### config.mk
export PLATFORM = asap7
export DESIGN_NAME = ahblite_decoder_flat
export DESIGN_NICKNAME = d
export VERILOG_FILES = /design/src/rtl/ahblite_pkg.sv /design/src/rtl/ahblite_decoder_if.sv /design/src/rtl/ahblite_default_slave.sv /design/src/rtl/ahblite_decoder.sv /design/src/flat_wrapper.sv
export SDC_FILE = /design/constraint.sdc
export NUM_CORES = 1
export LEC_CHECK = 0
export BUFFER_PORTS_ARGS = -buffer_cell BUFx4_ASAP7_75t_R
export CAP_MARGIN = 15
export CELL_PAD_IN_SITES_DETAIL_PLACEMENT = 1
export CELL_PAD_IN_SITES_GLOBAL_PLACEMENT = 2
export CORE_AREA = 0.5 0.5 8.1 8.3
export CORNER = WC
export CTS_CLUSTER_SIZE = 8
export DETAILED_ROUTE_END_ITERATION = 6
export DIE_AREA = 0 0 8.6 8.8
export HOLD_SLACK_MARGIN = 5.0
export PLACE_DENSITY = 0.84
export SYNTH_ARGS = -nofsm -noshare
export SYNTH_HDL_FRONTEND = slang
export SYNTH_SLANG_ARGS = --single-unit
### constraint.sdc
# times in ps, capacitances in fF
create_clock -name HCLK -period 240 [get_ports HCLK]
set_input_delay 36 -clock HCLK [delete_from_list [all_inputs] [get_ports HCLK]]
set_output_delay 36 -clock HCLK [all_outputs]
set_load 0.5 [all_outputs]
### src/rtl/ahblite_pkg.sv
// -----------------------------------------------------------------------------
// ahblite_pkg
// Shared AHB-Lite definitions for the Cortex-M0 SoC bus decoder:
//   - HTRANS encodings (IDLE/BUSY/NONSEQ/SEQ)
//   - HRESP constants (OKAY/ERROR)
//   - default-slave FSM state type (DS_IDLE, DS_ERR1, DS_ERR2)
//   - default region base/mask values used by ahblite_decoder
//   - region_hit() helper for the masked base compare
// No ports (package). Optional feature macro used elsewhere:
//   AHB_DECODER_FAULT_CAPTURE_EN
// -----------------------------------------------------------------------------
package ahblite_pkg;

  localparam logic [1:0] HTRANS_IDLE   = 2'b00;
  localparam logic [1:0] HTRANS_BUSY   = 2'b01;
  localparam logic [1:0] HTRANS_NONSEQ = 2'b10;
  localparam logic [1:0] HTRANS_SEQ    = 2'b11;

  localparam logic HRESP_OKAY  = 1'b0;
  localparam logic HRESP_ERROR = 1'b1;

  typedef enum logic [1:0] {
    DS_IDLE = 2'b00,
    DS_ERR1 = 2'b01,
    DS_ERR2 = 2'b10
  } ds_state_e;

  localparam int NUM_REGIONS = 5;

  localparam logic [31:0] P0_BASE_DEF = 32'h0000_0000;
  localparam logic [31:0] P0_MASK_DEF = 32'hE000_0000;
  localparam logic [31:0] P1_BASE_DEF = 32'h2000_0000;
  localparam logic [31:0] P1_MASK_DEF = 32'hE000_0000;
  localparam logic [31:0] P2_BASE_DEF = 32'h4000_0000;
  localparam logic [31:0] P2_MASK_DEF = 32'hFFFF_F000;
  localparam logic [31:0] P3_BASE_DEF = 32'h4000_1000;
  localparam logic [31:0] P3_MASK_DEF = 32'hFFFF_F000;
  localparam logic [31:0] P4_BASE_DEF = 32'h4000_2000;
  localparam logic [31:0] P4_MASK_DEF = 32'hFFFF_F000;

  function automatic logic region_hit(input logic [31:0] addr,
                                      input logic [31:0] base,
                                      input logic [31:0] mask);
    return (addr & mask) == base;
  endfunction

endpackage

### src/rtl/ahblite_decoder_if.sv
// -----------------------------------------------------------------------------
// ahblite_decoder_if
// Bundles the address-phase inputs and the decoder / default-slave outputs.
//   master modport : drives HADDR, HTRANS, HREADY; observes selects + DEF_*
//   slave  modport : the decoder view (inputs address phase, drives selects)
// Signals:
//   HADDR[31:0], HTRANS[1:0], HREADY
//   P0_HSEL..P4_HSEL, DEF_HSEL, DEF_HREADYOUT, DEF_HRESP, DEF_HRDATA[31:0]
// -----------------------------------------------------------------------------
interface ahblite_decoder_if;
  logic [31:0] HADDR;
  logic [1:0]  HTRANS;
  logic        HREADY;

  logic        P0_HSEL;
  logic        P1_HSEL;
  logic        P2_HSEL;
  logic        P3_HSEL;
  logic        P4_HSEL;
  logic        DEF_HSEL;
  logic        DEF_HREADYOUT;
  logic        DEF_HRESP;
  logic [31:0] DEF_HRDATA;

  modport master (
    output HADDR, HTRANS, HREADY,
    input  P0_HSEL, P1_HSEL, P2_HSEL, P3_HSEL, P4_HSEL,
    input  DEF_HSEL, DEF_HREADYOUT, DEF_HRESP, DEF_HRDATA
  );

  modport slave (
    input  HADDR, HTRANS, HREADY,
    output P0_HSEL, P1_HSEL, P2_HSEL, P3_HSEL, P4_HSEL,
    output DEF_HSEL, DEF_HREADYOUT, DEF_HRESP, DEF_HRDATA
  );
endinterface

### src/rtl/ahblite_default_slave.sv
// -----------------------------------------------------------------------------
// ahblite_default_slave
// Default slave for unmapped space. Returns the two-cycle AHB ERROR response
// (HREADYOUT/HRESP = 0/1 then 1/1) for every accepted active transfer; IDLE
// and BUSY transfers get a zero-wait OKAY.
// Ports:
//   clk_i, rst_ni        : clock, asynchronous active-low reset
//   sel_i                : DEF_HSEL from the decoder
//   trans_active_i       : HTRANS is NONSEQ or SEQ
//   hready_i             : bus HREADY
//   hreadyout_o, hresp_o : default-slave response
// Optional (AHB_DECODER_FAULT_CAPTURE_EN):
//   haddr_i              : address-phase address
//   fault_addr_o         : address of the last erroring transfer
//   fault_cnt_o          : erroring-transfer count, saturating at 8'hFF
// -----------------------------------------------------------------------------
module ahblite_default_slave
  import ahblite_pkg::*;
(
  input  logic        clk_i,
  input  logic        rst_ni,
  input  logic        sel_i,
  input  logic        trans_active_i,
  input  logic        hready_i,
`ifdef AHB_DECODER_FAULT_CAPTURE_EN
  input  logic [31:0] haddr_i,
  output logic [31:0] fault_addr_o,
  output logic [7:0]  fault_cnt_o,
`endif
  output logic        hreadyout_o,
  output logic        hresp_o
);

  ds_state_e state_q;
  ds_state_e state_d;
  logic      accept;

  // An active unmapped transfer is only taken when the bus is ready.
  assign accept = hready_i & sel_i & trans_active_i;

  always_ff @(posedge clk_i or negedge rst_ni) begin
    if (!rst_ni) begin
      state_q <= DS_IDLE;
    end else begin
      state_q <= state_d;
    end
  end

  always_comb begin
    state_d     = state_q;
    hreadyout_o = 1'b1;
    hresp_o     = HRESP_OKAY;
    case (state_q)
      DS_IDLE: begin
        if (accept) state_d = DS_ERR1;
      end
      DS_ERR1: begin
        // HREADY is low here, so the address phase is not sampled.
        hreadyout_o = 1'b0;
        hresp_o     = HRESP_ERROR;
        state_d     = DS_ERR2;
      end
      DS_ERR2: begin
        hresp_o = HRESP_ERROR;
        state_d = accept ? DS_ERR1 : DS_IDLE;
      end
      default: begin
        state_d = DS_IDLE;
      end
    endcase
  end

`ifdef AHB_DECODER_FAULT_CAPTURE_EN
  logic [31:0] fault_addr_q;
  logic [7:0]  fault_cnt_q;
  logic        err_start;

  // Entry into ERR1 marks a new erroring transfer; ERR1 itself never accepts.
  assign err_start = accept && (state_q != DS_ERR1);

  always_ff @(posedge clk_i or negedge rst_ni) begin
    if (!rst_ni) begin
      fault_addr_q <= 32'h0;
      fault_cnt_q  <= 8'h0;
    end else if (err_start) begin
      fault_addr_q <= haddr_i;
      if (fault_cnt_q != 8'hFF) fault_cnt_q <= fault_cnt_q + 8'd1;
    end
  end

  assign fault_addr_o = fault_addr_q;
  assign fault_cnt_o  = fault_cnt_q;
`endif

endmodule

### src/rtl/ahblite_decoder.sv
// -----------------------------------------------------------------------------
// ahblite_decoder
// AHB-Lite address decoder for the Cortex-M0 SoC bus. Decodes HADDR into
// one-hot selects P0..P4_HSEL (lowest region index wins on overlap) and
// routes anything unmapped to a built-in default slave returning ERROR.
// Ports:
//   HCLK, HRESETn : bus clock, asynchronous active-low reset
//   bus           : ahblite_decoder_if.slave (HADDR, HTRANS, HREADY in;
//                   P0..P4_HSEL, DEF_HSEL, DEF_HREADYOUT, DEF_HRESP,
//                   DEF_HRDATA out)
// Optional (AHB_DECODER_FAULT_CAPTURE_EN defined):
//   FAULT_ADDR[31:0] : HADDR of the last erroring transfer
//   FAULT_CNT[7:0]   : erroring-transfer count, saturating at 8'hFF
// Parameters: Pn_BASE / Pn_MASK per region, n = 0..4.
// -----------------------------------------------------------------------------
module ahblite_decoder
  import ahblite_pkg::*;
#(
  parameter logic [31:0] P0_BASE = P0_BASE_DEF,
  parameter logic [31:0] P0_MASK = P0_MASK_DEF,
  parameter logic [31:0] P1_BASE = P1_BASE_DEF,
  parameter logic [31:0] P1_MASK = P1_MASK_DEF,
  parameter logic [31:0] P2_BASE = P2_BASE_DEF,
  parameter logic [31:0] P2_MASK = P2_MASK_DEF,
  parameter logic [31:0] P3_BASE = P3_BASE_DEF,
  parameter logic [31:0] P3_MASK = P3_MASK_DEF,
  parameter logic [31:0] P4_BASE = P4_BASE_DEF,
  parameter logic [31:0] P4_MASK = P4_MASK_DEF
)(
  input  logic                HCLK,
  input  logic                HRESETn,
`ifdef AHB_DECODER_FAULT_CAPTURE_EN
  output logic [31:0]         FAULT_ADDR,
  output logic [7:0]          FAULT_CNT,
`endif
  ahblite_decoder_if.slave    bus
);

  logic [NUM_REGIONS-1:0] hit;
  logic [NUM_REGIONS-1:0] sel;
  logic                   def_sel;
  logic                   trans_active;

  assign hit[0] = region_hit(bus.HADDR, P0_BASE, P0_MASK);
  assign hit[1] = region_hit(bus.HADDR, P1_BASE, P1_MASK);
  assign hit[2] = region_hit(bus.HADDR, P2_BASE, P2_MASK);
  assign hit[3] = region_hit(bus.HADDR, P3_BASE, P3_MASK);
  assign hit[4] = region_hit(bus.HADDR, P4_BASE, P4_MASK);

  // Priority encode so overlapping regions still yield a single select.
  always_comb begin
    sel     = '0;
    def_sel = 1'b0;
    if (hit[0])      sel[0]  = 1'b1;
    else if (hit[1]) sel[1]  = 1'b1;
    else if (hit[2]) sel[2]  = 1'b1;
    else if (hit[3]) sel[3]  = 1'b1;
    else if (hit[4]) sel[4]  = 1'b1;
    else             def_sel = 1'b1;
  end

  assign bus.P0_HSEL   = sel[0];
  assign bus.P1_HSEL   = sel[1];
  assign bus.P2_HSEL   = sel[2];
  assign bus.P3_HSEL   = sel[3];
  assign bus.P4_HSEL   = sel[4];
  assign bus.DEF_HSEL  = def_sel;
  assign bus.DEF_HRDATA = 32'h0;

  assign trans_active = (bus.HTRANS == HTRANS_NONSEQ) || (bus.HTRANS == HTRANS_SEQ);

  ahblite_default_slave u_def_slave (
    .clk_i          (HCLK),
    .rst_ni         (HRESETn),
    .sel_i          (def_sel),
    .trans_active_i (trans_active),
    .hready_i       (bus.HREADY),
`ifdef AHB_DECODER_FAULT_CAPTURE_EN
    .haddr_i        (bus.HADDR),
    .fault_addr_o   (FAULT_ADDR),
    .fault_cnt_o    (FAULT_CNT),
`endif
    .hreadyout_o    (bus.DEF_HREADYOUT),
    .hresp_o        (bus.DEF_HRESP)
  );

endmodule

### src/flat_wrapper.sv
// flat-port wrapper written by rule: the top's interface ports become plain ports
module ahblite_decoder_flat import ahblite_pkg::*;
#(
  parameter logic [31:0] P0_BASE = P0_BASE_DEF,
  parameter logic [31:0] P0_MASK = P0_MASK_DEF,
  parameter logic [31:0] P1_BASE = P1_BASE_DEF,
  parameter logic [31:0] P1_MASK = P1_MASK_DEF,
  parameter logic [31:0] P2_BASE = P2_BASE_DEF,
  parameter logic [31:0] P2_MASK = P2_MASK_DEF,
  parameter logic [31:0] P3_BASE = P3_BASE_DEF,
  parameter logic [31:0] P3_MASK = P3_MASK_DEF,
  parameter logic [31:0] P4_BASE = P4_BASE_DEF,
  parameter logic [31:0] P4_MASK = P4_MASK_DEF
)
  (HCLK, HRESETn, bus_HADDR, bus_HTRANS, bus_HREADY, bus_P0_HSEL, bus_P1_HSEL, bus_P2_HSEL, bus_P3_HSEL, bus_P4_HSEL, bus_DEF_HSEL, bus_DEF_HREADYOUT, bus_DEF_HRESP, bus_DEF_HRDATA);
  ahblite_decoder_if bus_i ();
  input  logic HCLK;
  input  logic HRESETn;
  input wire logic [$bits(bus_i.HADDR)-1:0] bus_HADDR;
  input wire logic [$bits(bus_i.HTRANS)-1:0] bus_HTRANS;
  input wire logic [$bits(bus_i.HREADY)-1:0] bus_HREADY;
  output wire logic [$bits(bus_i.P0_HSEL)-1:0] bus_P0_HSEL;
  output wire logic [$bits(bus_i.P1_HSEL)-1:0] bus_P1_HSEL;
  output wire logic [$bits(bus_i.P2_HSEL)-1:0] bus_P2_HSEL;
  output wire logic [$bits(bus_i.P3_HSEL)-1:0] bus_P3_HSEL;
  output wire logic [$bits(bus_i.P4_HSEL)-1:0] bus_P4_HSEL;
  output wire logic [$bits(bus_i.DEF_HSEL)-1:0] bus_DEF_HSEL;
  output wire logic [$bits(bus_i.DEF_HREADYOUT)-1:0] bus_DEF_HREADYOUT;
  output wire logic [$bits(bus_i.DEF_HRESP)-1:0] bus_DEF_HRESP;
  output wire logic [$bits(bus_i.DEF_HRDATA)-1:0] bus_DEF_HRDATA;
  assign bus_i.HADDR = bus_HADDR;
  assign bus_i.HTRANS = bus_HTRANS;
  assign bus_i.HREADY = bus_HREADY;
  assign bus_P0_HSEL = bus_i.P0_HSEL;
  assign bus_P1_HSEL = bus_i.P1_HSEL;
  assign bus_P2_HSEL = bus_i.P2_HSEL;
  assign bus_P3_HSEL = bus_i.P3_HSEL;
  assign bus_P4_HSEL = bus_i.P4_HSEL;
  assign bus_DEF_HSEL = bus_i.DEF_HSEL;
  assign bus_DEF_HREADYOUT = bus_i.DEF_HREADYOUT;
  assign bus_DEF_HRESP = bus_i.DEF_HRESP;
  assign bus_DEF_HRDATA = bus_i.DEF_HRDATA;
  ahblite_decoder #(.P0_BASE(P0_BASE), .P0_MASK(P0_MASK), .P1_BASE(P1_BASE), .P1_MASK(P1_MASK), .P2_BASE(P2_BASE), .P2_MASK(P2_MASK), .P3_BASE(P3_BASE), .P3_MASK(P3_MASK), .P4_BASE(P4_BASE), .P4_MASK(P4_MASK)) u_core (.HCLK(HCLK), .HRESETn(HRESETn), .bus(bus_i));
endmodule
### asap7_excerpts/config.mk
# Excerpt of asap7/config.mk
# A value set with ?= is a default, which the design's own settings replace.
export DONT_USE_CELLS          = *x1p*_ASAP7* *xp*_ASAP7*
export DONT_USE_CELLS          += SDF* ICG*
export MIN_ROUTING_LAYER       ?= M2
export MIN_CLK_ROUTING_LAYER   ?= M4
export MAX_ROUTING_LAYER       ?= M7
### asap7_excerpts/tech.lef
# Excerpt of asap7/lef/asap7_tech_1x_201209.lef
LAYER M1
  TYPE ROUTING ;
  DIRECTION VERTICAL ;
  PITCH 0.036 ;
  WIDTH 0.018 ;
END M1
LAYER M2
  TYPE ROUTING ;
  DIRECTION HORIZONTAL ;
  WIDTH 0.018 ;
  PITCH 0.045 0.036 ;
END M2
LAYER M3
  TYPE ROUTING ;
  DIRECTION VERTICAL ;
  PITCH 0.036 ;
  WIDTH 0.018 ;
END M3
LAYER M4
  TYPE ROUTING ;
  DIRECTION HORIZONTAL ;
  PITCH 0.048 ;
  WIDTH 0.024 ;
END M4
LAYER M5
  TYPE ROUTING ;
  DIRECTION VERTICAL ;
  PITCH 0.048 ;
  WIDTH 0.024 ;
END M5
LAYER M6
  TYPE ROUTING ;
  DIRECTION HORIZONTAL ;
  PITCH 0.064 ;
  WIDTH 0.032 ;
END M6
LAYER M7
  TYPE ROUTING ;
  DIRECTION VERTICAL ;
  PITCH 0.064 ;
  WIDTH 0.032 ;
  TYPE ROUTING ;
  DIRECTION VERTICAL ;
END M7
# Excerpt of asap7/lef/asap7sc7p5t_28_R_1x_220121a.lef
SITE asap7sc7p5t
  CLASS CORE ;
  SIZE 0.054 BY 0.270 ;
END asap7sc7p5t
### asap7_excerpts/setRC.tcl
# Excerpt of asap7/setRC.tcl
# Resistance in kohm and capacitance in fF, per um of wire. Final timing uses extracted values instead.
set_layer_rc -layer M2 -resistance 4.62311E-02 -capacitance 1.84542E-01
set_layer_rc -layer M3 -resistance 3.63251E-02 -capacitance 1.53955E-01
set_layer_rc -layer M4 -resistance 2.03083E-02 -capacitance 1.89434E-01
set_layer_rc -layer M5 -resistance 1.93005E-02 -capacitance 1.71593E-01
set_layer_rc -layer M6 -resistance 1.18619E-02 -capacitance 1.76146E-01
set_layer_rc -layer M7 -resistance 1.25311E-02 -capacitance 1.47030E-01
set_wire_rc -signal -resistance 3.23151E-02 -capacitance 1.73323E-01
set_wire_rc -clock -resistance 5.13971E-02 -capacitance 1.44549E-01
### asap7_excerpts/cells.lib
/* An excerpt, not the whole library; the values are those that the flow read. It holds, for a
   selection of cell families, the type with the most total area after synthesis of run 1. It also
   covers part of the worst setup path after layout of run 1. Some of that path's arcs have their
   delay table, in full. All files have the units and conditions of the first. Everything else is
   left out. */
/* asap7/lib/NLDM/asap7sc7p5t_INVBUF_RVT_SS_nldm_220122.lib.gz */
library (asap7sc7p5t_INVBUF_RVT_SS_nldm_211120) {
  delay_model : table_lookup;
  capacitive_load_unit (1,ff);
  leakage_power_unit : "1pW";
  time_unit : "1ps";
  voltage_unit : "1V";
  nom_temperature : 100;
  nom_voltage : 0.63;
  operating_conditions (PVT_0P63V_100C) {
    process : 1;
    temperature : 100;
    voltage : 0.63;
  }
  lu_table_template (delay_template_7x7_x1) {
    variable_1 : input_net_transition;
    variable_2 : total_output_net_capacitance;
  }
  cell (BUFx2_ASAP7_75t_R) {
    area : 0.0729;
    leakage_power () {
      value : 1885.9;
    }
    pin (Y) {
      direction : output;
      function : "A";
    }
    pin (A) {
      direction : input;
      capacitance : 0.5065;
    }
  }
  cell (BUFx4f_ASAP7_75t_R) {
    area : 0.11664;
    pin (Y) {
      direction : output;
      function : "A";
      timing () {
        related_pin : "A";
        timing_sense : positive_unate;
        timing_type : combinational;
        cell_rise (delay_template_7x7_x1) {
          index_1 ("5, 10, 20, 40, 80, 160, 320");
          index_2 ("2.88, 5.76, 11.52, 23.04, 46.08, 92.16, 184.32");
          values ( \
            "23.232, 28.4829, 38.1523, 56.8489, 93.9605, 167.982, 315.977", \
            "24.9774, 30.2299, 39.8975, 58.6257, 95.7434, 169.793, 317.769", \
            "28.7591, 34.0013, 43.5841, 62.3185, 99.4635, 173.523, 321.518", \
            "35.4443, 40.6857, 50.2583, 69.0199, 106.166, 180.227, 328.227", \
            "44.9828, 50.3963, 60.1132, 78.9645, 116.058, 190.084, 338.048", \
            "58.4166, 64.1339, 74.0234, 92.7523, 129.96, 203.861, 351.877", \
            "76.5729, 82.9155, 93.1392, 111.833, 148.79, 222.927, 371.324" \
          );
        }
      }
    }
    pin (A) {
      direction : input;
      capacitance : 0.948612;
    }
  }
}
/* asap7/lib/NLDM/asap7sc7p5t_SEQ_RVT_SS_nldm_220123.lib */
library (asap7sc7p5t_SEQ_RVT_SS_nldm_220123) {
  cell (DFFASRHQNx1_ASAP7_75t_R) {
    area : 0.37908;
    leakage_power () {
      value : 4004.39;
    }
    pin (QN) {
      direction : output;
      function : "IQN";
    }
    pin (CLK) {
      direction : input;
      capacitance : 0.433982;
    }
    pin (D) {
      direction : input;
      capacitance : 0.527811;
    }
    pin (RESETN) {
      direction : input;
      capacitance : 0.704025;
    }
    pin (SETN) {
      direction : input;
      capacitance : 1.02641;
    }
    ff (IQN,IQNN) {
      clear : "!SETN";
      clocked_on : "CLK";
      next_state : "!D";
      preset : "!RESETN";
    }
  }
}
/* asap7/lib/NLDM/asap7sc7p5t_SIMPLE_RVT_SS_nldm_211120.lib.gz */
library (asap7sc7p5t_SIMPLE_RVT_SS_nldm_211120) {
  lu_table_template (delay_template_7x7_x1) {
    variable_1 : input_net_transition;
    variable_2 : total_output_net_capacitance;
  }
  cell (AND4x1_ASAP7_75t_R) {
    area : 0.10206;
    pin (Y) {
      direction : output;
      function : "(A * B * C * D)";
      timing () {
        related_pin : "A";
        timing_sense : positive_unate;
        timing_type : combinational;
        cell_rise (delay_template_7x7_x1) {
          index_1 ("5, 10, 20, 40, 80, 160, 320");
          index_2 ("0.72, 1.44, 2.88, 5.76, 11.52, 23.04, 46.08");
          values ( \
            "39.1827, 45.6972, 56.7521, 76.3019, 113.617, 187.394, 334.621", \
            "40.2212, 46.7125, 57.6849, 77.281, 114.573, 188.429, 335.688", \
            "42.5681, 49.0651, 60.0527, 79.6205, 116.932, 190.724, 337.971", \
            "48.3751, 54.798, 65.6762, 85.3369, 122.654, 196.459, 343.713", \
            "58.105, 64.7437, 75.8849, 95.6346, 132.991, 206.779, 354.038", \
            "72.2912, 79.0489, 90.3428, 110.187, 148.354, 222.129, 369.276", \
            "93.3918, 100.515, 112.185, 132.275, 170.08, 244.746, 392.449" \
          );
        }
      }
    }
    pin (A) {
      direction : input;
      capacitance : 0.553061;
    }
    pin (B) {
      direction : input;
      capacitance : 0.510941;
    }
    pin (C) {
      direction : input;
      capacitance : 0.507309;
    }
    pin (D) {
      direction : input;
      capacitance : 0.526481;
    }
  }
  cell (OR3x1_ASAP7_75t_R) {
    area : 0.08748;
    pin (Y) {
      direction : output;
      function : "(A) + (B) + (C)";
      timing () {
        related_pin : "C";
        timing_sense : positive_unate;
        timing_type : combinational;
        cell_fall (delay_template_7x7_x1) {
          index_1 ("5, 10, 20, 40, 80, 160, 320");
          index_2 ("0.72, 1.44, 2.88, 5.76, 11.52, 23.04, 46.08");
          values ( \
            "43.1336, 48.6578, 57.6897, 73.1781, 101.795, 157.706, 269.092", \
            "44.2832, 49.8127, 58.8612, 74.3498, 102.966, 158.86, 270.26", \
            "46.2898, 51.8108, 60.8392, 76.32, 104.954, 160.882, 272.265", \
            "49.9615, 55.4759, 64.4735, 79.9924, 108.598, 164.506, 275.89", \
            "55.8616, 61.5917, 70.8082, 86.4769, 115.17, 171.063, 282.463", \
            "63.9555, 70.0792, 79.7669, 95.8531, 124.937, 181.136, 292.48", \
            "75.9836, 82.5547, 92.858, 109.67, 139.301, 195.703, 307.468" \
          );
        }
      }
    }
    pin (A) {
      direction : input;
      capacitance : 0.549179;
    }
    pin (B) {
      direction : input;
      capacitance : 0.510903;
    }
    pin (C) {
      direction : input;
      capacitance : 0.511424;
    }
  }
  cell (OR4x1_ASAP7_75t_R) {
    area : 0.10206;
    leakage_power () {
      value : 1032.95;
    }
    pin (Y) {
      direction : output;
      function : "(A) + (B) + (C) + (D)";
    }
    pin (A) {
      direction : input;
      capacitance : 0.553988;
    }
    pin (B) {
      direction : input;
      capacitance : 0.50988;
    }
    pin (C) {
      direction : input;
      capacitance : 0.505853;
    }
    pin (D) {
      direction : input;
      capacitance : 0.524946;
    }
  }
}
**Use of the excerpt's cells after synthesis of run 1**

Instances and area:

| cell | number | area of all instances (um^2) |
|---|---|---|
| BUFx2 | 32 | 2.333 |
| DFFASRHQNx1 | 2 | 0.758 |
| OR4x1 | 4 | 0.408 |
| AND4x1 | 2 | 0.204 |
| OR3x1 | 2 | 0.175 |
| types not in the excerpt (11) | 21 | 1.604 |
| total | 63 | 5.482 |

**Cell delays on the worst setup path of the routed design of run 1**

With extracted wires. A load is pins plus wire; the timer also models wire resistance, so a delay can differ from the table's value at that load.

- Path kind: input -> output
- Arrival at the input port: 36.0 ps

Arc by arc:

| cell | arc | edge in and out | input wire delay (ps) | input transition (ps) | load capacitance (fF) | cell delay (ps) |
|---|---|---|---|---|---|---|
| BUFx12f | A to Y | fall to fall | 0.1 | 0.4 | 0.61 | 18.9 |
| OR4x1 | D to Y | fall to fall | 0.0 | 8.1 | 0.75 | 57.7 |
| OR3x1 | C to Y | fall to fall | 0.1 | 22.2 | 1.76 | 54.1 |
| NOR2x1 | B to Y | fall to rise | 0.2 | 29.7 | 1.82 | 26.5 |
| AND4x1 | A to Y | rise to rise | 0.1 | 36.1 | 1.24 | 51.8 |
| BUFx4f | A to Y | rise to rise | 0.2 | 30.1 | 0.60 | 28.0 |

- Arrival: 273.8 ps
- Required time: 204.0 ps
- Slack: -69.8 ps

==> results of run 1 <==
what timing repair did:
| item | in CTS | in global routing |
|---|---|---|
| hold buffers | 1 | 0 |
| setup endpoints to repair | 6 | 7 |
| setup buffers | 2 | 0 |
| resized for setup | 31 | 4 |
| endpoints found under the hold margin | 2 | 0 |
| pin swaps | 12 | 7 |
power by group through the flow:
stage	Combinational, mW	Clock, mW	Sequential (mW)
after floorplan	0.0120	0	0.00594
after global placement	0.0158	0	0.00596
after detailed placement	0.0159	0	0.00597
after CTS	0.0187	0.0141	0.00590
after global routing	0.0209	0.0148	0.00595
final	0.0197	0.0137	0.00590
worst paths after layout:
check | slack [ps] | to
max in group asynchronous | 217 | u_core.u_def_slave.state_q[1]
worst min register to register | 138 | u_core.u_def_slave.state_q[1]
min in group HCLK | 77 | u_core.u_def_slave.state_q[0]
worst max-delay path | -70 | bus_P4_HSEL
worst min-delay path | 7 | u_core.u_def_slave.state_q[0]
worst max register to register | 8 | u_core.u_def_slave.state_q[0]
layout by cell type, fill, tap and decap left out, types with 2 or more instances in the layout:
cell type | Yosys | final
TIELOx1 | 1 | 32
BUFx4f | 0 | 12
BUFx4 | 0 | 9
BUFx6f | 0 | 8
BUFx2 | 32 | 7
INVx1 | 6 | 5
OR4x1 | 4 | 4
NOR2x1 | 3 | 3
OR3x1 | 2 | 2
AND3x1 | 2 | 2
OR2x2 | 2 | 2
AND4x1 | 2 | 2
AND2x2 | 2 | 2
BUFx12f | 0 | 2
DFFASRHQNx1 | 2 | 2
TIEHIx1 | 1 | 2
final cells by class:
class / instances / area share
clock buffers: 3 / 0.0206
inverters: 6 / 0.0261
multi-input cells: 20 / 0.184
tie cells: 34 / 0.140
flip-flops and latches: 2 / 0.0713
repair buffers: 35 / 0.405
well taps: 56 / 0.154
stage by stage:
step / TNS, ps / utilization / worst slack, ps / instances
2_1_floorplan: -53.3 / - / -27.3 / 95
3_3_place_gp: -406 / 0.163 / -94.9 / 150
3_5_place_dp: -407 / 0.163 / -95.9 / 150
4_1_cts: -339 / 0.182 / -74.7 / 156
5_1_grt: -380 / 0.186 / -79.2 / 156
6_report: -323 / 0.186 / -69.8 / 156
routing by layer:
layer,up-vias,GRT usage
M7,-,0
M6,0,0
M5,0,0.0178
M4,31,0.0258
M3,72,0.0418
M2,217,0.0416
M1,207,-
logic make-up (layout without fill, tap and decap cells):
group           Yosys count  in the layout
compound gates            2              2
xor+xnor                  1              1
buf+inv                  39             44
flops                     2              2
other cells               2             34
simple gates             17             17
==> qor.csv, run 1 <==
metric,value,unit
pin_count,77,
hold_path_class,primary input to asynchronous set/reset pin,
slew_violations,0,
firstDrtPassIters,2,
rsz0062_at_grt,yes,
netlist_instances,63,
synth_fa_ha_area_frac,0,
ant_nets,0,
ys_types,16,
slowest_stage,OR4x1,
swShare,0.258,
syn_area,5.48,sq um
die-height,8.80,um
clkPwrFrac,0.350,
critPathRequiredTime,204,ps
p_sw,10.2,uW
skew,1.52,ps
reg2reg_from,u_core.u_def_slave.state_q[0],
totalPowerFinal,39.3,uW
ir_drop,0.630,mV
setup_viol,6,
seqPwrFrac,0.150,
max-slew-margin-rel,0.834,
placed_area,9.33,sq um
grt_max_degree,7,
cts_tree,built,
finalCriticalPeriod,310,ps
cts-htree-levels,1,
die_area,75.7,sq um
max_freq,3230,MHz
timing.critical_path.from,bus_HADDR[14],
critical_path_arrival,274,ps
largest_reg_flops,2,
combPwrFrac,0.500,
wl_m2,48,um
drt_iter0_markers,6,
synth.most_common_cell,BUFx2,
via_per_inst,3.38,
p_leak,122,nW
crit_chain,"BUFx12f, OR4x1, OR3x1, NOR2x1, AND4x1, BUFx4f",
clkLatencyLatePin,47,ps
area_growth,93.9,%
regMostFlops,u_core.u_def_slave.state_q,
setup_slack,-69.8,ps
postRouteWirelength,145,um
grt_first_pass_wirelength,244,um
fin_hold_ws,6.97,ps
violations,setup timing,
async_flop_share,1.00,
die_w,8.60,um
synth_commonest_cells,"32 x BUFx2, 6 x INVx1, 4 x OR4x1",
fillers,305,
worst-slew-pin-transition,53.2,ps
start_util,0.0959,
gp_congestion,0.512,
wl_m3,55,um
power_density,3700,nW/um^2
crit_path_end_kind,output port,
clock-sinks,2,
reg2reg_depth,3,
synth_comb_area_leader,buffers and inverters,
n_antenna_cell,0,
yosys.area_share.simple,0.287,
numPortBuffers,31,
dr_total_vias,527,
route.m4.wl,24,um
final_cell_area,10.6,sq um
status,"complete, but fails checks",
cpLargestDelayFamily,simple AND/OR/NAND/NOR gates,
drive_above_1_share,0.460,
critPathLaunchType,primary input,
hold_viol_final,0,
crit_buf_inv,2,
synth_compound_area_frac,0.0399,
synthFlopType,DFFASRHQNx1,
cp_slowest_stage_delay,58,ps
numCtsBuffers,3,
drc,0,
reg_top3,u_core.u_def_slave.state_q: 2 flops,
synth_top_area_share,0.426,
ys_seq_area_frac,0.138,
grt_overflow,0,
crit_fanout,3,
yosysTopAreaCell,BUFx2,
worst-path-stages,6,
syn_area_per_cell,0.0870,sq um
seqCellArea,0.758,sq um
grt_usage,0.0254,
nets,139,
top_layer,M5,
core_area,57.2,sq um
path_class,primary input to output port,
wl_per_cell,0.929,um
multi_input_area,1.95,sq um
clk_pin_slew,11,ps
ys_seq_elements,2,
netlist_top_cells_area,"BUFx2 43%, DFFASRHQNx1 14%, OR4x1 7.4%, INVx1 4.8%, NOR2x1 4.8%",
ys_warn_count,1,
finalCritPeriodShare,1.29,
fp-row-count,28,
p_int,29.0,uW
cts_buffer_depth,2,
drv_cap,0,
synth_xor_area_frac,0.0293,
dp_hpwl,129,um
first_global_vias,644,
clock-root-buffer,BUFx2,
Power figures use the tool's default switching activity.
==> run 2, diff against run 1 <==
--- a/config.mk
+++ b/config.mk
@@ -11,11 +11,12 @@
 export CELL_PAD_IN_SITES_GLOBAL_PLACEMENT = 2
 export CORE_AREA = 0.5 0.5 8.1 8.3
 export CORNER = WC
+export CTS_CLUSTER_DIAMETER = 40
 export CTS_CLUSTER_SIZE = 8
 export DETAILED_ROUTE_END_ITERATION = 6
 export DIE_AREA = 0 0 8.6 8.8
 export HOLD_SLACK_MARGIN = 5.0
-export PLACE_DENSITY = 0.84
+export PLACE_DENSITY = 0.83
 export SYNTH_ARGS = -nofsm -noshare
 export SYNTH_HDL_FRONTEND = slang
 export SYNTH_SLANG_ARGS = --single-unit
==> run 2 against run 1 <==
The run still ends with setup timing unresolved; flip-flop and latch count unchanged; critical path depth unchanged; combinational power about the same; worst hold slack better by 0.62 ps; register-to-register slack about the same; first-iteration DRC count up 67%; non-clock buffer count unchanged; cell count unchanged; clock power about the same; critical endpoint is now bus_P2_HSEL.
==> qor.csv, run 2 (synthesis gave the netlist of run 1 again) <==
metric,value,unit,change
status,"complete, but fails checks",,unchanged
violations,setup timing,,unchanged
reg_top3,u_core.u_def_slave.state_q: 2 flops,,unchanged
fin_hold_ws,7.59,ps,was 6.97 ps
pre_cts_ws,-97.2,ps,was -95.9 ps
combPwrFrac,0.507,,was 0.500
critPathRequiredTime,204,ps,about the same
reg2reg_from,u_core.u_def_slave.state_q[0],,unchanged
critical_path_arrival,275,ps,was 274 ps
seqPwrFrac,0.150,,about the same
die-height,8.80,um,unchanged
wl_per_cell,0.974,um,was 0.929 um
p_sw,10.0,uW,was 10.2 uW
critPathLaunchType,primary input,,unchanged
die_area,75.7,sq um,unchanged
wl_m3,52,um,was 55 um
slew_violations,0,,unchanged
nets,139,,unchanged
cts_buffer_depth,2,,unchanged
grt_max_degree,7,,unchanged
pin_count,77,,unchanged
finalCriticalPeriod,311,ps,was 310 ps
r2r_slack,7,ps,was 8 ps
clkPwrFrac,0.343,,was 0.350
final_cell_area,10.7,sq um,was 10.6 sq um
setup_slack,-71.0,ps,was -69.8 ps
hold_viol_final,0,,unchanged
numCtsBuffers,3,,unchanged
final_common_cell,TIELOx1,,unchanged
placed_area,9.33,sq um,unchanged
cts_tree,built,,unchanged
start_util,0.0959,,unchanged
clk_pin_slew,11,ps,about the same
skew,1.05,ps,was 1.52 ps
postRouteWirelength,152,um,was 145 um
grt_first_pass_wirelength,253,um,was 244 um
clock-root-buffer,BUFx2,,unchanged
cts-htree-levels,1,,unchanged
regMostFlops,u_core.u_def_slave.state_q,,unchanged
clkLatencyLatePin,47,ps,about the same
grt_overflow,0,,unchanged
worst-slew-pin-transition,52.0,ps,was 53.2 ps
post-route-util,0.186,,about the same
ir_drop,0.539,mV,was 0.630 mV
first_global_vias,649,,was 644
drc,0,,unchanged
p_int,29.2,uW,was 29.0 uW
numPortBuffers,31,,unchanged
crit_fanout,3,,unchanged
core_area,57.2,sq um,unchanged
hold_path_class,primary input to asynchronous set/reset pin,,unchanged
swShare,0.255,,was 0.258
gp_congestion,0.517,,was 0.512
max_freq,3220,MHz,was 3230 MHz
crit_path_end_kind,output port,,unchanged
finalCritPeriodShare,1.30,,was 1.29
wl_m2,54,um,was 48 um
drt_iter0_markers,10,,was 6
rsz0062_at_grt,yes,,unchanged
fp-row-count,28,,unchanged
die_w,8.60,um,unchanged
firstDrtPassIters,2,,unchanged
timing.rr.end,u_core.u_def_slave.state_q[0],,unchanged
largest_reg_flops,2,,unchanged
n_antenna_cell,0,,unchanged
dr_total_vias,525,,was 527
via_per_inst,3.37,,was 3.38
route.m4.wl,28,um,was 24 um
finalSetupTns,-325,ps,was -323 ps
dp_hpwl,134,um,was 129 um
p_leak,123,nW,was 122 nW
power_density,3690,nW/um^2,was 3700 nW/um^2
reg2reg_depth,3,,unchanged
drive_above_1_share,0.460,,unchanged
final_cell_mix,"32 x TIELOx1, 11 x BUFx4f, 9 x BUFx4, 9 x BUFx6f, 7 x BUFx2",,"was 32 x TIELOx1, 12 x BUFx4f, 9 x BUFx4"
path_class,primary input to output port,,unchanged
ant_nets,0,,unchanged
clock-sinks,2,,unchanged
max-slew-margin-rel,0.838,,was 0.834
setup_viol,6,,unchanged
drv_cap,0,,unchanged
grt_usage,0.0266,,was 0.0254
area_growth,94.4,%,was 93.9%
-- run 2: cell types whose count changed in the layout (fill, tap and decap cells not counted) --
cell / change
BUFx4f: -1
BUFx6f: +1
-- run 2: final cells by class --
| cell class | instances | area, sq um |
|---|---|---|
| sequential | 2 | 0.758 |
| multi-input combinational | 20 | 1.95 |
| fill | 301 | 46.5 |
| clock buffer | 3 | 0.219 |
| inverter | 6 | 0.277 |
| tie | 34 | 1.49 |
| timing repair buffer | 35 | 4.33 |
| tap | 56 | 1.63 |
-- run 2: worst max-delay path by stage --
stage	from	end	slack (ps)	cells past startpoint
floorplan	bus_HADDR[18]	u_core.u_def_slave.state_q[0]	-27	5
global placement	bus_HADDR[14]	bus_DEF_HSEL	-94	6
detailed placement	bus_HADDR[14]	bus_DEF_HSEL	-97	6
CTS	bus_HADDR[29]	bus_P4_HSEL	-73	6
global route	bus_HADDR[15]	bus_P2_HSEL	-81	6
finish	bus_HADDR[22]	bus_P2_HSEL	-71	6
-- run 2: worst max-delay path, stage by stage --
cell and delay (ps):
BUFx6f 19, OR4x1 58, OR3x1 53, NOR2x1 29, AND4x1 52, BUFx4f 27
-- run 2: what timing repair did --
action | in CTS | in global routing
pin swaps | 12 | 6
setup buffers | 2 | 0
resized for setup | 35 | 1
endpoints found under the setup margin | 6 | 7
hold endpoints to repair | 2 | 0
hold buffers | 1 | 0
-- run 2: routing by layer --
layer / share of wire / vias to the layer above / track usage
M7: 0 / - / 0
M6: 0 / 0 / 0
M5: 0.11 / 0 / 0.0213
M4: 0.18 / 28 / 0.0263
M3: 0.34 / 71 / 0.0414
M2: 0.36 / 219 / 0.0450
M1: - / 207 / -
-- run 2: per-stage QoR --
step / total power [mW] / instances
6_report: 0.0393 / 156
5_1_grt: 0.0416 / 156
4_1_cts: 0.0389 / 156
3_5_place_dp: 0.0219 / 150
3_3_place_gp: 0.0218 / 150
2_1_floorplan: 0.0179 / 95
-- run 2: power by group through the flow --
stage	sequential, mW	combinational, mW	clock, mW
final	0.00589	0.0199	0.0135
after CTS	0.00590	0.0192	0.0138
after floorplan	0.00594	0.0120	0
after detailed placement	0.00598	0.0159	0
after global routing	0.00594	0.0211	0.0146
after global placement	0.00597	0.0158	0
==> run 3, diff against run 2 <==
--- a/config.mk
+++ b/config.mk
@@ -5,18 +5,18 @@
 export SDC_FILE = /design/constraint.sdc
 export NUM_CORES = 1
 export LEC_CHECK = 0
-export BUFFER_PORTS_ARGS = -buffer_cell BUFx4_ASAP7_75t_R
 export CAP_MARGIN = 15
 export CELL_PAD_IN_SITES_DETAIL_PLACEMENT = 1
 export CELL_PAD_IN_SITES_GLOBAL_PLACEMENT = 2
-export CORE_AREA = 0.5 0.5 8.1 8.3
+export CORE_AREA = 0.5 0.5 5.9 6.1
 export CORNER = WC
 export CTS_CLUSTER_DIAMETER = 40
 export CTS_CLUSTER_SIZE = 8
 export DETAILED_ROUTE_END_ITERATION = 6
-export DIE_AREA = 0 0 8.6 8.8
+export DIE_AREA = 0 0 6.4 6.6
+export DONT_BUFFER_PORTS = 1
 export HOLD_SLACK_MARGIN = 5.0
-export PLACE_DENSITY = 0.83
+export PLACE_DENSITY = 0.77
 export SYNTH_ARGS = -nofsm -noshare
 export SYNTH_HDL_FRONTEND = slang
 export SYNTH_SLANG_ARGS = --single-unit
==> run 3 against run 2 <==
The run still ends with setup timing unresolved; combinational power fell by 65%; setup slack better by 53 ps; worst hold slack improved by 17 ps; critical path type unchanged; highest routed layer unchanged.
==> qor.csv, run 3 (synthesis gave the netlist of run 1 again) <==
metric,value,unit,change
status,"complete, but fails checks",,unchanged
violations,setup timing,,unchanged
start_util,0.190,,was 0.0959
clk_pin_slew,11,ps,about the same
final_cell_area,6.23,sq um,was 10.7 sq um
crit_path_end_kind,output port,,unchanged
finalCritPeriodShare,1.08,,was 1.30
cts_tree,built,,unchanged
clock-sinks,2,,unchanged
pin_count,77,,unchanged
clock-root-buffer,BUFx2,,unchanged
core_area,28.9,sq um,was 57.2 sq um
max_freq,3870,MHz,was 3220 MHz
fp-row-count,20,,was 28
setup_viol,6,,unchanged
setup_slack,-18.1,ps,was -71.0 ps
hold_viol_final,0,,unchanged
crit_fanout,2,,was 3
regMostFlops,u_core.u_def_slave.state_q,,unchanged
worst-slew-pin-transition,54.3,ps,was 52.0 ps
critPathLaunchType,primary input,,unchanged
fin_hold_ws,24.5,ps,was 7.59 ps
totalPowerFinal,26.5,uW,was 39.3 uW
slew_violations,0,,unchanged
ir_drop,2.23,mV,was 0.539 mV
die_area,42.2,sq um,was 75.7 sq um
finalNonFillerCells,110,,was 156
drt_iter0_markers,1,,was 10
first_global_vias,467,,was 649
critPathRequiredTime,204,ps,about the same
die_w,6.40,um,was 8.60 um
hold_path_class,primary input to asynchronous set/reset pin,,unchanged
fillers,185,,was 301
wl_per_cell,1.11,um,was 0.974 um
drv_cap,0,,unchanged
grt_overflow,0,,unchanged
grt_max_degree,7,,unchanged
clkLatencyLatePin,47,ps,about the same
dr_total_vias,422,,was 525
grt_first_pass_wirelength,183,um,was 253 um
gp_congestion,0.532,,was 0.517
nets,109,,was 139
firstDrtPassIters,2,,unchanged
numPortBuffers,0,,was 31
ant_nets,0,,unchanged
dp.cells,102,,was 150
grt_usage,0.0354,,was 0.0266
rsz0062_at_grt,yes,,unchanged
power_density,4250,nW/um^2,was 3690 nW/um^2
via_per_inst,3.84,,was 3.37
cts_buffer_depth,2,,unchanged
final_common_cell,TIELOx1,,unchanged
p_leak,39.8,nW,was 123 nW
path_class,primary input to output port,,unchanged
largest_reg_flops,2,,unchanged
skew,0.867,ps,was 1.05 ps
dp_hpwl,109,um,was 134 um
finalCriticalPeriod,258,ps,was 311 ps
max-slew-margin-rel,0.830,,was 0.838
area_growth,13.6,%,was 94.4%
reg_top3,u_core.u_def_slave.state_q: 2 flops,,unchanged
numCtsBuffers,3,,unchanged
drive_above_1_share,0.214,,was 0.460
critical_path_arrival,222,ps,was 275 ps
n_antenna_cell,0,,unchanged
placed_area,5.63,sq um,was 9.33 sq um
drc,0,,unchanged
final_cell_mix,"32 x TIELOx1, 7 x BUFx2, 6 x INVx1",,"was 32 x TIELOx1, 11 x BUFx4f, 9 x BUFx4, 9 x BUFx6f, 7 x BUFx2"
die-height,6.60,um,was 8.80 um
cts-htree-levels,1,,unchanged
postRouteWirelength,122,um,was 152 um
[run 3: cell types whose count changed in the layout (fill, tap and decap cells not counted), sizes merged]
cell	before	now
BUF	38	8
[run 3: final timing paths]
kind	slack [ps]	cells past startpoint	endpoint	startpoint
setup reg to reg	5	4	u_core.u_def_slave.state_q[1]	u_core.u_def_slave.state_q[0]
hold reg to reg	156	2	u_core.u_def_slave.state_q[0]	u_core.u_def_slave.state_q[0]
max in group asynchronous	198	3	u_core.u_def_slave.state_q[0]	HRESETn
setup / recovery	-18	4	bus_DEF_HSEL	bus_HADDR[14]
hold / removal	25	3	u_core.u_def_slave.state_q[1]	HRESETn
min in group HCLK	38	2	u_core.u_def_slave.state_q[0]	bus_HTRANS[1]
[run 3: repair_timing]
action,in CTS,in global routing
setup buffers,1,1
setup endpoints to repair,6,6
resized for setup,0,1
endpoints found under the hold margin,2,0
hold buffers,3,0
pin swaps,5,5
[run 3: layout make-up]
class / count / area [sq um] / area share
Tie cell: 34 / 1.49 / 0.239
Multi-Input combinational cell: 20 / 1.95 / 0.314
Inverter: 6 / 0.262 / 0.0422
Timing Repair Buffer: 5 / 0.379 / 0.0609
Tap cell: 40 / 1.17 / 0.187
Clock buffer: 3 / 0.219 / 0.0351
Sequential cell: 2 / 0.758 / 0.122
[run 3: worst max-delay path: stages]
cell and delay (ps):
OR4x1 55, OR3x1 53, OR2x2 41, OA21x2 37
[run 3: stage by stage]
stage,worst slack [ps],utilization,TNS (ps)
final,-18.1,0.216,-75.5
after global routing,-25.0,0.216,-116
after CTS,-20.8,0.213,-86.9
after detailed placement,-22.0,0.195,-85.5
after global placement,-18.8,0.195,-71.2
after floorplan,-27.3,-,-53.3
[run 3: per-layer routing]
metal  vias up  wire [um]  GRT usage
M3          71         44     0.0612
M4          30         23     0.0324
M6           0          0          0
M1         147          -          -
M2         174         38     0.0533
M5           0         16     0.0315
M7           -          0          0
[run 3: power by group]
part,internal [mW],total (mW),switching (mW)
Clock,0.00970,0.0136,0.00392
Sequential,0.00558,0.00593,0.000351
Combinational,0.00313,0.00693,0.00377
